==> src/rtl/seg7_pkg.sv <==
// Shared segment encoding for the BCD counter / display multiplexer.
// Segments are active-low, bit6 = a ... bit0 = g.
package seg7_pkg;

    localparam logic [6:0] SEG_BLANK = 7'b1111111;

    localparam logic [6:0] SEG_0 = 7'b0000001;
    localparam logic [6:0] SEG_1 = 7'b1001111;
    localparam logic [6:0] SEG_2 = 7'b0010010;
    localparam logic [6:0] SEG_3 = 7'b0000110;
    localparam logic [6:0] SEG_4 = 7'b1001100;
    localparam logic [6:0] SEG_5 = 7'b0100100;
    localparam logic [6:0] SEG_6 = 7'b0100000;
    localparam logic [6:0] SEG_7 = 7'b0001111;
    localparam logic [6:0] SEG_8 = 7'b0000000;
    localparam logic [6:0] SEG_9 = 7'b0000100;

    // Non-decimal nibbles never come out of the counter; show them blank.
    function automatic logic [6:0] bcd_to_seg(input logic [3:0] bcd);
        logic [6:0] seg;
        case (bcd)
            4'd0:    seg = SEG_0;
            4'd1:    seg = SEG_1;
            4'd2:    seg = SEG_2;
            4'd3:    seg = SEG_3;
            4'd4:    seg = SEG_4;
            4'd5:    seg = SEG_5;
            4'd6:    seg = SEG_6;
            4'd7:    seg = SEG_7;
            4'd8:    seg = SEG_8;
            4'd9:    seg = SEG_9;
            default: seg = SEG_BLANK;
        endcase
        return seg;
    endfunction

endpackage

==> src/rtl/seg7_bcd_counter_mux_bcd_digit.sv <==
// One decimal digit of the up/down counter. carry is combinational so a
// chain of digits ripples a single step through in the same cycle; it means
// "carry" when counting up and "borrow" when counting down.
module bcd_digit
    import seg7_pkg::*;
(
    input  logic       clk,
    input  logic       rst,
    input  logic       step,
    input  logic       up_dn,
    input  logic       clr,
    output logic [3:0] value,
    output logic       carry
);

    // This digit passes the step on when it is about to roll past its limit.
    assign carry = step && (up_dn ? (value == 4'd9) : (value == 4'd0));

    // Digit register: clear wins, otherwise step up or down with 9<->0 roll.
    always_ff @(posedge clk or posedge rst) begin
        if (rst) begin
            value <= 4'd0;
        end else if (clr) begin
            value <= 4'd0;
        end else if (step) begin
            if (up_dn) begin
                value <= (value == 4'd9) ? 4'd0 : value + 4'd1;
            end else begin
                value <= (value == 4'd0) ? 4'd9 : value - 4'd1;
            end
        end
    end

endmodule

==> src/rtl/seg7_bcd_counter_mux.sv <==
// Multi-digit BCD up/down counter with tick prescaler and a time-multiplexed
// 7-segment driver. Optional build macro SEG7_LEADING_ZERO_BLANK_EN blanks
// leading zero digits (digit 0 is always shown).
// There is no handshake on this block: en/up_dn/clr are level inputs sampled
// every rising edge, and outputs are plain registered levels/pulses.
module seg7_bcd_counter_mux
    import seg7_pkg::*;
#(
    parameter int DIGITS   = 4,
    parameter int TICK_DIV = 50000000,
    parameter int SCAN_DIV = 50000
) (
    input  logic                  clk,
    input  logic                  rst,
    input  logic                  en,
    input  logic                  up_dn,
    input  logic                  clr,
    output logic [6:0]            led_7seg,
    output logic [DIGITS-1:0]     digit_sel,
    output logic [4*DIGITS-1:0]   count_bcd,
    output logic                  wrap
);

    localparam int PW = (TICK_DIV > 1) ? $clog2(TICK_DIV) : 1;
    localparam int SW = (SCAN_DIV > 1) ? $clog2(SCAN_DIV) : 1;
    localparam int IW = (DIGITS > 1) ? $clog2(DIGITS) : 1;

    localparam logic [PW-1:0] PRESC_LAST = PW'(TICK_DIV - 1);
    localparam logic [SW-1:0] SCAN_LAST  = SW'(SCAN_DIV - 1);
    localparam logic [IW-1:0] IDX_LAST   = IW'(DIGITS - 1);

    logic [PW-1:0]     presc;
    logic              tick;
    logic [DIGITS-1:0] step;
    logic [DIGITS-1:0] carry;

    logic [SW-1:0]     scan_cnt;
    logic [IW-1:0]     scan_idx;
    logic [3:0]        cur_digit;
    logic              cur_blank;
    logic [6:0]        next_seg;
    logic [DIGITS-1:0] next_sel;

    // ------------------------------------------------------------------
    // Prescaler: one tick every TICK_DIV enabled cycles; frozen while en=0.
    // ------------------------------------------------------------------
    assign tick = en && (presc == PRESC_LAST);

    // Prescaler register; clr restarts the tick period from zero.
    always_ff @(posedge clk or posedge rst) begin
        if (rst) begin
            presc <= '0;
        end else if (clr) begin
            presc <= '0;
        end else if (en) begin
            presc <= tick ? '0 : presc + PW'(1);
        end
    end

    // ------------------------------------------------------------------
    // Digit chain: tick steps digit 0, each carry steps the next digit.
    // ------------------------------------------------------------------
    assign step[0] = tick;

    for (genvar k = 0; k < DIGITS; k++) begin : g_digit
        if (k > 0) begin : g_link
            assign step[k] = carry[k-1];
        end
        bcd_digit u_digit (
            .clk   (clk),
            .rst   (rst),
            .step  (step[k]),
            .up_dn (up_dn),
            .clr   (clr),
            .value (count_bcd[4*k +: 4]),
            .carry (carry[k])
        );
    end

    // wrap pulses in the same cycle the count shows the rolled value.
    always_ff @(posedge clk or posedge rst) begin
        if (rst) begin
            wrap <= 1'b0;
        end else if (clr) begin
            wrap <= 1'b0;
        end else begin
            wrap <= carry[DIGITS-1];
        end
    end

    // ------------------------------------------------------------------
    // Scan: free-running divider advancing the displayed digit index.
    // ------------------------------------------------------------------
    // Scan divider and index; deliberately ignores en and clr.
    always_ff @(posedge clk or posedge rst) begin
        if (rst) begin
            scan_cnt <= '0;
            scan_idx <= '0;
        end else if (scan_cnt == SCAN_LAST) begin
            scan_cnt <= '0;
            scan_idx <= (scan_idx == IDX_LAST) ? '0 : scan_idx + IW'(1);
        end else begin
            scan_cnt <= scan_cnt + SW'(1);
        end
    end

    // Select the digit under the scan index and build its one-cold enable.
    always_comb begin
        cur_digit = 4'd0;
        next_sel  = '1;
        for (int k = 0; k < DIGITS; k++) begin
            if (k == int'(scan_idx)) begin
                cur_digit   = count_bcd[4*k +: 4];
                next_sel[k] = 1'b0;
            end
        end
    end

`ifdef SEG7_LEADING_ZERO_BLANK_EN
    logic [DIGITS-1:0] upper_zero;

    // upper_zero[k]: digit k and every more-significant digit are zero.
    always_comb begin
        logic acc;
        acc        = 1'b1;
        upper_zero = '0;
        for (int k = DIGITS - 1; k >= 0; k--) begin
            acc           = acc && (count_bcd[4*k +: 4] == 4'd0);
            upper_zero[k] = acc;
        end
    end

    // Blank a leading zero, but never the least significant digit.
    always_comb begin
        cur_blank = 1'b0;
        for (int k = 1; k < DIGITS; k++) begin
            if (k == int'(scan_idx)) begin
                cur_blank = upper_zero[k];
            end
        end
    end
`else
    // Leading zeros are always displayed.
    always_comb begin
        cur_blank = 1'b0;
    end
`endif

    assign next_seg = cur_blank ? SEG_BLANK : bcd_to_seg(cur_digit);

    // Segments and select registered together so they never disagree.
    always_ff @(posedge clk or posedge rst) begin
        if (rst) begin
            led_7seg  <= SEG_BLANK;
            digit_sel <= '1;
        end else begin
            led_7seg  <= next_seg;
            digit_sel <= next_sel;
        end
    end

endmodule

==> config.mk <==
export PLATFORM = ihp-sg13g2
export DESIGN_NAME = seg7_bcd_counter_mux
export DESIGN_NICKNAME = d
export VERILOG_FILES = /design/src/rtl/seg7_pkg.sv /design/src/rtl/seg7_bcd_counter_mux_bcd_digit.sv /design/src/rtl/seg7_bcd_counter_mux.sv
export SDC_FILE = /design/constraint.sdc
export NUM_CORES = 1
export LEC_CHECK = 0
export ABC_AREA = 0
export BUFFER_PORTS_ARGS = -buffer_cell sg13g2_buf_2
export CAP_MARGIN = 40
export CORE_AREA = 25 25 142 145
export DETAILED_ROUTE_END_ITERATION = 8
export DIE_AREA = 0 0 167 170
export PLACE_DENSITY = 0.8
export SLEW_MARGIN = 20
export SYNTH_ARGS = -nofsm -noshare
export SYNTH_HDL_FRONTEND = slang
export SYNTH_SLANG_ARGS = --single-unit
==> constraint.sdc <==
create_clock -name clk -period 3.7 [get_ports clk]
set_clock_uncertainty 0.2 [all_clocks]
set_input_delay 1.11 -clock clk [delete_from_list [all_inputs] [get_ports clk]]
set_output_delay 1.11 -clock clk [all_outputs]
set_load 0.01 [all_outputs]
## Word-level counts from Yosys, hierarchy flattened

Memories as Yosys holds them, arrays and structs flattened. A register that Yosys moved wholly into a read port is not among the register bits.
Index checks and enable logic that the tools add are counted.

- Memory bits (read-only): 112
- Memories kept: 1
- Register bits after elaboration: 65
- Word-level logic and storage cells: 84
- Input bits: 5

- Eq/ne operators: 10
- Add/sub/neg operators: 11
- Reductions and logical operators: 15
- Muxes and demuxes: 38

Memory list:

| memory | words | bits a word | read ports | clocked after memory_dff | write ports | RTL line | source |
|---|---|---|---|---|---|---|---|
| (no name shown) | 16 | 7 | 1 | 1 | 0 | seg7_pkg.sv:21 | `case (bcd)` |

Operators with widths:

| kind | number |
|---|---|
| 4-bit two-way mux | 24 |
| 26-bit two-way mux | 3 |
| 26-bit by 1-bit adder with 26-bit output (second input constant) | 1 |
| 26-bit equality test (second input constant) | 1 |
| 16-bit by 1-bit adder with 16-bit output (second input constant) | 1 |
| 4-bit by 1-bit adder with 4-bit output (second input constant) | 4 |
| 16-bit equality test (second input constant) | 1 |
| 4-bit equality test (second input constant) | 4 |
| 4-bit logical NOT | 4 |
| 16-bit two-way mux | 1 |
| 4-bit by 1-bit subtractor with 4-bit output (second input constant) | 4 |
| 2-bit nonzero test | 5 |
| 1-bit two-way mux | 9 |
| 1-bit logical AND | 5 |
| 2-bit equality test (first input constant) | 2 |
| 2-bit by 1-bit adder with 2-bit output (second input constant) | 1 |
| 1-bit by 2-bit equality test with 1-bit output (first input constant) | 1 |
| 2-bit equality test (second input constant) | 1 |
| 2-bit logical NOT | 1 |
| 2-bit two-way mux | 1 |

## Longest topological paths before layout

Gate-level depths: netlist of run 1.

- Depth after elaboration: 7
- Mapped depth: 9
- Depth with buffers taken out: 5

## Cells and area by module

A second synthesis of run 1 with hierarchy kept.

- Cells, all modules: 458
- Area, all modules: 7544.0 sq um

Modules (own cells, without submodules):

| module | times used | cells each | sequential area each (sq um) | area each (sq um) |
|---|---|---|---|---|
| seg7_bcd_counter_mux | 1 | 282 | 2743.4 | 5054.8 |
| bcd_digit | 4 | 44 | 196.0 | 622.3 |

## Worst setup path before layout of run 1

OpenSTA, ideal clock, no wires.

- Path type: input to register
- Start: input up_dn
- End: register g_digit[3].u_digit.value[0]
- Arrival: 2.039 ns
- Stages on the path: 8
- Required time: 3.378 ns
- Setup time: 0.122 ns
- Slack: 1.340 ns
- Cell sequence: buf_2 > and2_1 > buf_4 > a21oi_2 > nor4_2 > buf_8 > and3_2 > mux2_1

- Word-level cells in the longest chain between the ends: 5
- Elaborated cells on any way between the ends: 10

RTL lines:

| what | RTL line | source |
|---|---|---|
| from (decl) | seg7_bcd_counter_mux.sv:16 | `input logic up_dn,` |
| 1-bit two-way mux | seg7_bcd_counter_mux_bcd_digit.sv:17 | `assign carry = step && (up_dn ? (value == 4'd9) : (value == 4'd0));` |
| 1-bit logical AND (3 in series) | seg7_bcd_counter_mux_bcd_digit.sv:17 |  |
| 2-bit nonzero test (no line) | -- |  |
| to (signal assigned) | seg7_bcd_counter_mux_bcd_digit.sv:27 | `value <= (value == 4'd9) ? 4'd0 : value + 4'd1;` |
| to (signal assigned) | seg7_bcd_counter_mux_bcd_digit.sv:29 | `value <= (value == 4'd0) ? 4'd9 : value - 4'd1;` |
| to (decl) | seg7_bcd_counter_mux_bcd_digit.sv:12 | `output logic [3:0] value,` |

Parallel ways exist; a longest one is shown, timed or not. The select of a mux whose other input is x is not followed.
A chain may end at the register's enable or synchronous reset.

## Final worst setup path of run 1

- Start: input en
- End: register g_digit[2].u_digit.value[3]

- Word-level cells in the longest chain between the ends: 4

RTL lines:

| what | RTL line | source |
|---|---|---|
| from (decl) | seg7_bcd_counter_mux.sv:15 | `input logic en,` |
| 1-bit logical AND | seg7_bcd_counter_mux.sv:47 | `assign tick = en && (presc == PRESC_LAST);` |
| 1-bit logical AND (2 in series) | seg7_bcd_counter_mux_bcd_digit.sv:17 |  |
| 2-bit nonzero test (no line) | -- |  |
| to (signal assigned) | seg7_bcd_counter_mux_bcd_digit.sv:27 |  |
| to (signal assigned) | seg7_bcd_counter_mux_bcd_digit.sv:29 |  |
| to (decl) | seg7_bcd_counter_mux_bcd_digit.sv:12 |  |

No other way between the ends.

==> results of run 1 <==
-- cell type report --
class | count | area [sq um] | share of cell area
clock buffers | 17 | 392 | 0.0464
inverters | 31 | 171 | 0.0202
flip-flops and latches | 72 | 3530 | 0.417
multi-input cells | 345 | 3690 | 0.436
clock inverters | 8 | 43.5 | 0.00515
repair buffers | 79 | 631 | 0.0747
-- worst max-delay path: stages --
cell      delay [ns]
buf_2           0.08
buf_1           0.15
inv_2           0.06
nor2_2          0.12
and3_1          0.20
buf_1           0.18
buf_1           0.19
nand3_1         0.10
a221oi_1        0.15
-- sequential cells by signal, indices dropped and copies added (netlist names) --
signal	flops
presc	26
g_digit.u_digit.value	16
scan_cnt	16
led_7seg	7
digit_sel	4
scan_idx	2
wrap	1
-- cell usage in the layout (no fill, tap or decap), types with 3 or more instances in the layout --
| master | instances |
|---|---|
| xnor2_1 | 26 |
| a22oi_1 | 6 |
| nand2_1 | 33 |
| nand3_1 | 22 |
| and2_1 | 9 |
| and3_1 | 7 |
| buf_1 | 47 |
| a221oi_1 | 4 |
| o21ai_1 | 31 |
| nor3_1 | 17 |
| nor2b_1 | 9 |
| or3_1 | 6 |
| mux4_1 | 4 |
| nor4_2 | 7 |
| nand3b_1 | 5 |
| nor4_1 | 10 |
| mux2_1 | 3 |
| or2_1 | 7 |
| nor2_1 | 49 |
| nand2b_1 | 9 |
| a21oi_1 | 25 |
| buf_2 | 32 |
| inv_1 | 38 |
| xor2_1 | 15 |
| buf_8 | 16 |
| nand4_1 | 21 |
| a21o_1 | 7 |
| or4_1 | 3 |
| dfrbpq_1 | 72 |
-- per-stage QoR --
stage | utilization | hold WS [ns] | instance area [sq um] | worst slack [ns] | cells
floorplan | - | 0.0693 | 7980 | 0.928 | 498
global placement | 0.589 | 0.0825 | 8020 | 1.10 | 527
detailed placement | 0.589 | 0.0881 | 8020 | 1.05 | 527
CTS | 0.621 | 0.0995 | 8450 | 1.39 | 552
global route | 0.621 | 0.116 | 8450 | 1.24 | 552
finish | 0.621 | 0.0968 | 8450 | 1.38 | 552
-- cells by family after synthesis --
| group | count (synthesis) |
|---|---|
| and+or+nand+nor | 222 |
| muxes | 8 |
| AOI/OAI and AO/OA | 74 |
| buffers and inverters | 81 |
| DFF | 72 |
| xor gates and xnor gates | 41 |
-- power breakdown --
| part | switching, mW | internal (mW) | total, mW |
|---|---|---|---|
| sequential | 0.00187 | 1.04 | 1.04 |
| clock | 0.214 | 0.332 | 0.546 |
| combinational | 0.0269 | 0.0112 | 0.0382 |
-- layer usage --
metal / routed length [um] / vias to the layer above / global-route usage
Metal1: - / 1852 / -
Metal3: 5120 / 114 / 0.0908
Metal4: 523 / 0 / 0
Metal5: 0 / - / 0
Metal2: 7330 / 1610 / 0.172
-- path summary, 6_finish.rpt --
kind / cells after the start / endpoint
setup / recovery: 9 / g_digit[2].u_digit.value[3]
hold / removal: 1 / scan_cnt[12]
setup reg to reg: 7 / g_digit[2].u_digit.value[3]
hold reg to reg: 1 / scan_cnt[12]
max in group asynchronous: 5 / led_7seg[6]
min in group asynchronous: 2 / presc[23]
==> out/qor.yml, run 1 <==
clock_tree:
  cts_tree: "built"
  cts_num_sinks: 72
  postCtsHoldBufs: 0
  clkTransAtPathRegs_ns: 0.03
  cts_resized: 0
  htree_levels: 4
  clock_latency_ns: 0.34
  max-clock-path-buffers: 2
  cts_buffers: 17
  cts_setup_buffers: 0
  cts-root-buf: "buf_4"
floorplanning:
  taps: 0
  placementRows: 31
  ioPinCount: 33
  core_sq_um: 13600
  die_w_um: 167
  chipHeight_um: 170
  initial_core_util: 0.587
  die_area_sq_um: 28400
outcome:
  outcome: "finished with violations"
  violations: "max-fanout violations"
power:
  power_leakage_nw: 366
  p_per_area_nw_per_um2: 192
  power_mw: 1.63
  vdd_drop_max_mv: 1.87
sta:
  setup_violations: 0
  drv_fanout: 1
  finalCritPeriodShare: 0.628
  period_minus_slack_ns: 2.32
  setup_tns_ns: 0
  rsz0062_at_grt: "false"
  tightest_slew_ns: 0.414
  maxSlewViolCount: 0
  maxSlewHeadroom: 0.835
  hold_viol_final: 0
  max_clock_freq_ghz: 0.430
detailed_routing:
  drc: 0
  wl_um: 13000
  post_drt_wl_per_cell_um: 23.5
  ant_nets: 0
  via_count: 3576
  viasPerCell: 6.48
  drt_iter0_drc: 227
  firstDrtPassIters: 4
yosys:
  yosys-mux-area-fraction: 0.0284
  synth_top_area_cell: "dfrbpq_1"
  synth-simple-area-share: 0.267
  ys.flop_type: "dfrbpq_1"
  yosys.cell_count.top_type: "dfrbpq_1"
  synth_cells: 498
  syn_nets: 503
  synth_comb_area_leader: "simple AND/OR/NAND/NOR gates"
  synth-compound-area-share: 0.0920
  synth_cell_type_count: 39
  avgSynthCellArea_sq_um: 16.0
  synth_top_area_frac: 0.442
  yosysWarningCount: 1
  ys_top_cells_by_area: "dfrbpq_1, xnor2_1, nor2_1, o21ai_1, nand2_1"
  synth_common_cells: "dfrbpq_1, nor2_1, nand2_1, o21ai_1, inv_1"
  ys_seq_area_frac: 0.442
  yosys_register_bits: 72
  syn_area_sq_um: 7980
  synth-xor-area-share: 0.0745
min_path:
  worstHoldPathType: "reg2reg"
  holdCritStartpoint: "scan_cnt[12]"
worst_setup_path:
  cp-end-kind: "flop"
  cp-start-kind: "input pin"
  ff2ff_setup_slack_ns: 1.75
  crit_arrival_ns: 2.33
  cp_max_fo: 8
  cp.required_ns: 3.70
  startpoint: "en"
  timing.rr.start: "presc[12]"
  worstSetupPathType: "in2reg"
final_layout:
  syn_to_final_growth_pct: 5.89
  antenna_cells: 0
  drive_above_1_share: 0.118
  nFillCells: 690
  fin_nets: 551
grt:
  antenna_found_initial: 0
  grt_first_pass_wirelength_um: 21300
  grt_overflow: 0
  grt.total_usage: 0.0633
  grt_start_max_net_pins: 17
  grt_pass1_vias: 3469
place:
  hpwl_um: 9680
  routabilityCongestion: 0.493
  port_buffers: 32
flow_run:
  cap_violations: 0
No activity file was read; power rests on OpenSTA's default activity.
==> run 2, diff against run 1 <==
--- a/config.mk
+++ b/config.mk
@@ -5,13 +5,13 @@
 export SDC_FILE = /design/constraint.sdc
 export NUM_CORES = 1
 export LEC_CHECK = 0
-export ABC_AREA = 0
+export ABC_AREA = 1
 export BUFFER_PORTS_ARGS = -buffer_cell sg13g2_buf_2
 export CAP_MARGIN = 40
-export CORE_AREA = 25 25 142 145
+export CORE_AREA = 25 25 141 144
 export DETAILED_ROUTE_END_ITERATION = 8
-export DIE_AREA = 0 0 167 170
-export PLACE_DENSITY = 0.8
+export DIE_AREA = 0 0 166 169
+export PLACE_DENSITY = 0.76
 export SLEW_MARGIN = 20
 export SYNTH_ARGS = -nofsm -noshare
 export SYNTH_HDL_FRONTEND = slang
==> constraint.sdc (replaced) <==
create_clock -name clk -period 2.05 [get_ports clk]
set_clock_uncertainty 0.2 [all_clocks]
set_input_delay 0.615 -clock clk [delete_from_list [all_inputs] [get_ports clk]]
set_output_delay 0.615 -clock clk [all_outputs]
set_load 0.01 [all_outputs]
==> out/qor.yml, run 2 <==
yosys:
  synth_common_cells: "inv_1, dfrbpq_1, nor2_1, nand2_1, a21oi_1"
  yosys.cell_count.top_type: "inv_1"
  synth_cell_type_count: 27  # -31%
  synth_top_area_frac: 0.503  # +0.0608
  yosysWarningCount: 1  # unchanged
  ys_seq_area_frac: 0.503  # +0.0608
  avgSynthCellArea_sq_um: 14.2  # -11%
  syn_nets: 498  # -0.99%
  ys.flop_type: "dfrbpq_1"
  ys_top_cells_by_area: "dfrbpq_1, inv_1, nor2_1, nand2_1, a21oi_1"
  synth_top_area_cell: "dfrbpq_1"
  synth_cells: 493  # -1.0%
  syn_area_sq_um: 7020  # -12%
  yosys_register_bits: 72  # unchanged
sta:
  rsz0062_at_grt: "false"
  setup_tns_ns: 0  # unchanged
  hold_viol_final: 0  # unchanged
  drv_fanout: 1  # unchanged
  maxSlewViolCount: 0  # unchanged
  maxSlewHeadroom: 0.877  # +0.0419
  setup_violations: 0  # unchanged
  layout_setup_ws_ns: 0.180  # -1.20 ns
  tightest_slew_ns: 0.309  # -0.105 ns
  period_minus_slack_ns: 1.87
  finalCritPeriodShare: 0.912
  max_clock_freq_ghz: 0.535
outcome:
  outcome: "finished with violations"
  violations: "max-fanout violations"
detailed_routing:
  dr_wl_metal3_um: 4830  # -5.7%
  top_layer_used: "Metal4"
  drc: 0  # unchanged
  firstDrtPassIters: 6  # +2
  ant_nets: 0  # unchanged
  wl_um: 12000  # -7.6%
  viasPerCell: 5.94  # -8.4%
  via_count: 3425  # -4.2%
  dr_wl_metal4_um: 413  # -21%
  post_drt_wl_per_cell_um: 20.8  # -12%
  drt_iter0_drc: 232  # +2.2%
  drt-metal2-wl_um: 6750  # -7.9%
clock_tree:
  cts_tree: "built"
  max-clock-path-buffers: 2  # unchanged
  postCtsHoldBufs: 0  # unchanged
  cts-root-buf: "buf_4"
  clkTransAtPathRegs_ns: 0.03  # about the same
  cts_buffers: 17  # unchanged
  htree_levels: 4  # unchanged
  clock_latency_ns: 0.34  # about the same
  cts_num_sinks: 72  # unchanged
final_layout:
  antenna_cells: 0  # unchanged
  top_regs: "presc: 26 flops, g_digit.u_digit.value: 16 flops, scan_cnt: 16 flops"
  layout_common_cells: "inv_1, dfrbpq_1, nor2_1"
  instances_no_fill: 577  # +4.5%
  syn_to_final_growth_pct: 13.5
  largest_register_ffs: 26  # unchanged
  fin_nets: 576  # +4.5%
  final_common_cell: "inv_1"
  utilization: 0.590  # -0.0311
  regMostFlops: "presc"
  drive_above_1_share: 0.120  # +0.00183
floorplanning:
  chipHeight_um: 169  # -0.59%
  taps: 0  # unchanged
  ioPinCount: 33  # unchanged
  placementRows: 31  # unchanged
  die_area_sq_um: 28100  # -1.2%
  core_sq_um: 13500  # -0.83%
  die_w_um: 166  # -0.60%
  initial_core_util: 0.520  # -0.0666
grt:
  grt_overflow: 0  # unchanged
  grt_first_pass_wirelength_um: 20100  # -5.8%
  grt_pass1_vias: 3362  # -3.1%
  grt.total_usage: 0.0606  # -0.00271
  antenna_found_initial: 0  # unchanged
  grt_start_max_net_pins: 17  # unchanged
worst_setup_path:
  cp.required_ns: 2.07  # -1.63 ns
  cp-end-kind: "flop"
  cp-start-kind: "flop"
  crit_arrival_ns: 1.89  # -0.44 ns
  cp_max_fo: 4  # -4
  worstSetupPathType: "reg2reg"
place:
  port_buffers: 32  # unchanged
  dp_slack_ns: 0.0527  # -0.999 ns
  routabilityCongestion: 0.477  # -3.3%
  place_inst: 549  # +4.2%
  hpwl_um: 9410  # -2.8%
power:
  power_leakage_nw: 388  # +6.2%
  p_per_area_nw_per_um2: 367  # +91%
  vdd_drop_max_mv: 5.04  # +170%
min_path:
  worstHoldPathType: "reg2reg"
flow_run:
  cap_violations: 0  # unchanged
==> run 2: cell count changes after synthesis, moves of 9 or more <==
cell and change:
nand4_1 -10, buf_8 -9, inv_1 +61, nand2_1 +24, nor2_1 +9, buf_4 -10, nor3_1 +11, a21oi_1 +11
xnor2_1 -12, buf_1 -14, xor2_1 -11
==> run 2: final cells by class <==
cell class | count | area (sq um)
Clock inverter | 8 | 43.5
Multi-Input combinational cell | 318 | 2910
Sequential cell | 72 | 3530
Inverter | 93 | 512
Timing Repair Buffer | 69 | 582
Clock buffer | 17 | 392
Fill cell | 721 | 5540
==> run 2: worst max-delay path: stages, from the launching register on <==
cell and delay, ns:
dfrbpq_1 0.21, nand2_2 0.07, nor2b_2 0.08, nand2_2 0.07, nor2_2 0.09, nand3_1 0.17, nor3_2 0.18, nand3_1 0.20
nor3_2 0.18, buf_1 0.11, nand4_1 0.09, nand2_1 0.07, nor2_2 0.03
==> run 2: stage by stage <==
step / cell area (sq um) / hold slack [ns] / power, mW
after floorplan: 7020 / 0.0580 / 1.93
after global placement: 7490 / 0.0680 / 1.96
after detailed placement: 7510 / 0.0712 / 1.96
after CTS: 7940 / 0.0827 / 2.94
after global routing: 7960 / 0.0933 / 3.00
final: 7960 / 0.0782 / 2.92
==> run 2: layer usage <==
metal / GRT usage / up-vias
Metal5: 0 / -
Metal4: 0.00112 / 0
Metal3: 0.0863 / 90
Metal2: 0.165 / 1519
Metal1: - / 1816
==> run 2: logic make-up (layout without fill, tap and decap cells) <==
kind of cell / count (synthesis) / after routing / synth area share
AOI/OAI and AO/OA: 83 / 83 / 0.113
xor gates and xnor gates: 18 / 18 / 0.0372
buffers and inverters: 103 / 187 / 0.0832
DFF: 72 / 72 / 0.503
and+or+nand+nor: 217 / 217 / 0.264
==> run 2: worst paths after layout <==
path / startpoint / to / slack [ns] / depth (start not counted)
hold reg to reg: scan_cnt[1] / scan_cnt[1] / 0.08 / 1
setup reg to reg: scan_cnt[0] / scan_cnt[15] / 0.18 / 12
hold / removal: scan_cnt[1] / scan_cnt[1] / 0.08 / 1
setup / recovery: scan_cnt[0] / scan_cnt[15] / 0.18 / 12
min in group asynchronous: rst / presc[10] / 0.36 / 2
max in group asynchronous: rst / g_digit[1].u_digit.value[2] / 0.76 / 5
==> run 2: power by group <==
group          internal, mW  total, mW  switching, mW
Clock                 0.599      0.982          0.383
Sequential             1.87       1.88        0.00131
Combinational        0.0184     0.0645         0.0460
==> run 2: timing repair <==
| action | in CTS | in global routing |
|---|---|---|
| setup endpoints to repair | 0 | 1 |
| resized for setup | 0 | 0 |
| setup buffers | 0 | 3 |
==> run 3, diff against run 2 <==
--- a/config.mk
+++ b/config.mk
@@ -8,9 +8,10 @@
 export ABC_AREA = 1
 export BUFFER_PORTS_ARGS = -buffer_cell sg13g2_buf_2
 export CAP_MARGIN = 40
-export CORE_AREA = 25 25 141 144
+export CORE_AREA = 22 22 138 141
 export DETAILED_ROUTE_END_ITERATION = 8
-export DIE_AREA = 0 0 166 169
+export DIE_AREA = 0 0 160 163
+export HOLD_SLACK_MARGIN = 0.12
 export PLACE_DENSITY = 0.76
 export SLEW_MARGIN = 20
 export SYNTH_ARGS = -nofsm -noshare
==> out/qor.yml, run 3 (synthesis gave the netlist of run 2 again) <==
worst_setup_path:
  timing.rr.start: "presc[4]"
  cp-end-kind: "flop"
  crit_chain: "nand2_1, nor2_1, nand2_2, nor2_1, nand3_1, nor3_2, nand3_1, nor3_2, nand3_1, nand2b_1, nor2b_1"
  cp_max_fo: 5  # +1
  ff2ff_setup_slack_ns: 0.21  # +0.03 ns
  cp-start-kind: "flop"
  critPathSlowestCell: "dfrbpq_1"
  crit_arrival_ns: 1.84  # -0.05 ns
  max_stage_delay_ns: 0.19  # -0.02 ns
  reg2reg_depth: 11  # -1
  worst_path_most_repeated_cell: "nand3_1"
  r2r-end: "presc[25]"
  worstSetupPathType: "reg2reg"
  cp.required_ns: 2.05  # -0.02 ns
place:
  hpwl_um: 9100  # -3.3%
  place_area_sq_um: 7460  # -0.63%
  port_buffers: 32  # unchanged
  dp_slack_ns: 0.0361  # -0.0166 ns
  place_inst: 545  # -0.73%
  routabilityCongestion: 0.512  # +7.2%
clock_tree:
  max-clock-path-buffers: 2  # unchanged
  cts-root-buf: "buf_4"
  clock_latency_ns: 0.33  # about the same
  cts_num_sinks: 72  # unchanged
  htree_levels: 4  # unchanged
  clkTransAtPathRegs_ns: 0.03  # about the same
  cts_buffers: 17  # unchanged
  cts_tree: "built"
outcome:
  outcome: "finished with violations"
  violations: "max-fanout violations"
sta:
  setup_violations: 0  # unchanged
  max_clock_freq_ghz: 0.544  # +1.7%
  setup_tns_ns: 0  # unchanged
  hold_ws_ns: 0.117  # +0.0390 ns
  maxSlewViolCount: 0  # unchanged
  maxSlewHeadroom: 0.890  # +0.0131
  hold_viol_final: 0  # unchanged
  period_minus_slack_ns: 1.84  # -0.0307 ns
  layout_setup_ws_ns: 0.211  # +0.0307 ns
  tightest_slew_ns: 0.276  # -0.0329 ns
  drv_fanout: 1  # unchanged
  finalCritPeriodShare: 0.897  # -0.0150
detailed_routing:
  firstDrtPassIters: 4  # -2
  ant_nets: 0  # unchanged
  drt_iter0_drc: 168  # -28%
  post_drt_wl_per_cell_um: 20.9  # +0.40%
  viasPerCell: 5.91  # -0.45%
  drc: 0  # unchanged
  wl_um: 12200  # +1.6%
  via_count: 3451  # +0.76%
final_layout:
  antenna_cells: 0  # unchanged
  final_common_cell: "inv_1"
  design_area_sq_um: 8100  # +1.7%
  layout_common_cells: "inv_1, dfrbpq_1, nor2_1"
  instances_no_fill: 584  # +1.2%
  syn_to_final_growth_pct: 15.4
  top_regs: "presc: 26 flops, g_digit.u_digit.value: 16 flops, scan_cnt: 16 flops"
  drive_above_1_share: 0.115  # -0.00486
  regMostFlops: "presc"
  nFillCells: 711  # -1.4%
  fin_nets: 583  # +1.2%
  largest_register_ffs: 26  # unchanged
grt:
  grt_start_max_net_pins: 17  # unchanged
  grt_pass1_vias: 3392  # +0.89%
  grt_overflow: 0  # unchanged
  grt.busiest_layer: "Metal2"
  grt_first_pass_wirelength_um: 20000  # -0.47%
  use_metal2: 0.171  # +0.00634
  grt.total_usage: 0.0655  # +0.00489
  grt_use_metal3: 0.0996  # +0.0133
  antenna_found_initial: 0  # unchanged
  use_metal4: 0.000534  # -0.000589
flow_run:
  cap_violations: 0  # unchanged
floorplanning:
  chipHeight_um: 163  # -3.6%
  die_area_sq_um: 26100  # -7.0%
  initial_core_util: 0.518  # -0.00216
  core_sq_um: 13600  # +0.42%
  taps: 0  # unchanged
  placementRows: 31  # unchanged
  die_w_um: 160  # -3.6%
  ioPinCount: 33  # unchanged
power:
  swShare: 0.146  # -0.00101
  p_per_area_nw_per_um2: 360  # -1.9%
  pwr-share-comb: 0.021  # about the same
  vdd_drop_max_mv: 6.08  # +21%
  power_leakage_nw: 387  # -0.35%
  seqPwrFrac: 0.644  # +0.002
  clkPwrFrac: 0.336  # about the same
  switchingPower_mw: 0.426  # -0.95%
  internal_power_mw: 2.49  # -0.15%
min_path:
  worstHoldPathType: "reg2reg"
  holdPathEnd: "presc[2]"
  hold_depth: 2  # +1
  holdCritStartpoint: "presc[2]"
[run 3: worst max path at each step]
stage	start	end	slack, ns	cells past startpoint
3_5_place_dp	en	g_digit[3].u_digit.value[2]	0.04	11
2_1_floorplan	en	g_digit[3].u_digit.value[2]	0.04	11
6_report	presc[4]	presc[25]	0.21	11
3_3_place_gp	en	g_digit[3].u_digit.value[1]	0.09	11
4_1_cts	presc[3]	presc[25]	0.20	11
5_1_grt	presc[3]	presc[22]	-0.02	11
[run 3: routing by layer]
layer,up-vias,routed length (um),share of wire
Metal4,4,527,0.043
Metal5,-,7,0.00057
Metal3,99,4930,0.40
Metal1,1835,-,-
Metal2,1513,6720,0.55
[run 3: power groups by stage]
| stage | Combinational, mW | Sequential (mW) | Clock, mW |
|---|---|---|---|
| 2_1_floorplan | 0.0360 | 1.89 | 0 |
| 3_3_place_gp | 0.0591 | 1.89 | 0 |
| 3_5_place_dp | 0.0604 | 1.89 | 0 |
| 4_1_cts | 0.0610 | 1.88 | 0.999 |
| 5_1_grt | 0.0674 | 1.87 | 1.05 |
| 6_report | 0.0607 | 1.88 | 0.978 |
[run 3: stage by stage]
step | power [mW] | utilization
floorplan | 1.93 | -
global placement | 1.95 | 0.550
detailed placement | 1.95 | 0.550
CTS | 2.94 | 0.596
global route | 2.99 | 0.597
finish | 2.91 | 0.597
[run 3: critical path: cells and delay by family (launching register included)]
family,cells,cell delay [ns]
flip-flops,1,0.19
AND/OR/NAND/NOR,11,1.32
[run 3: area by class of cell]
cell class              instances  area (sq um)  share of cell area
clock buffers                  17           392              0.0484
clock inverters                 8          43.5             0.00538
inverters                      93           512              0.0632
multi-input cells             318          2910               0.359
flip-flops and latches         72          3530               0.436
repair buffers                 76           715              0.0883
[run 3: timing repair]
item | 4_1_cts | 5_1_grt
hold buffers | 11 | 0
gates resized for setup | 0 | 0
setup endpoints to repair | 0 | 4
setup buffers | 0 | 3
endpoints found under the hold margin | 10 | 0
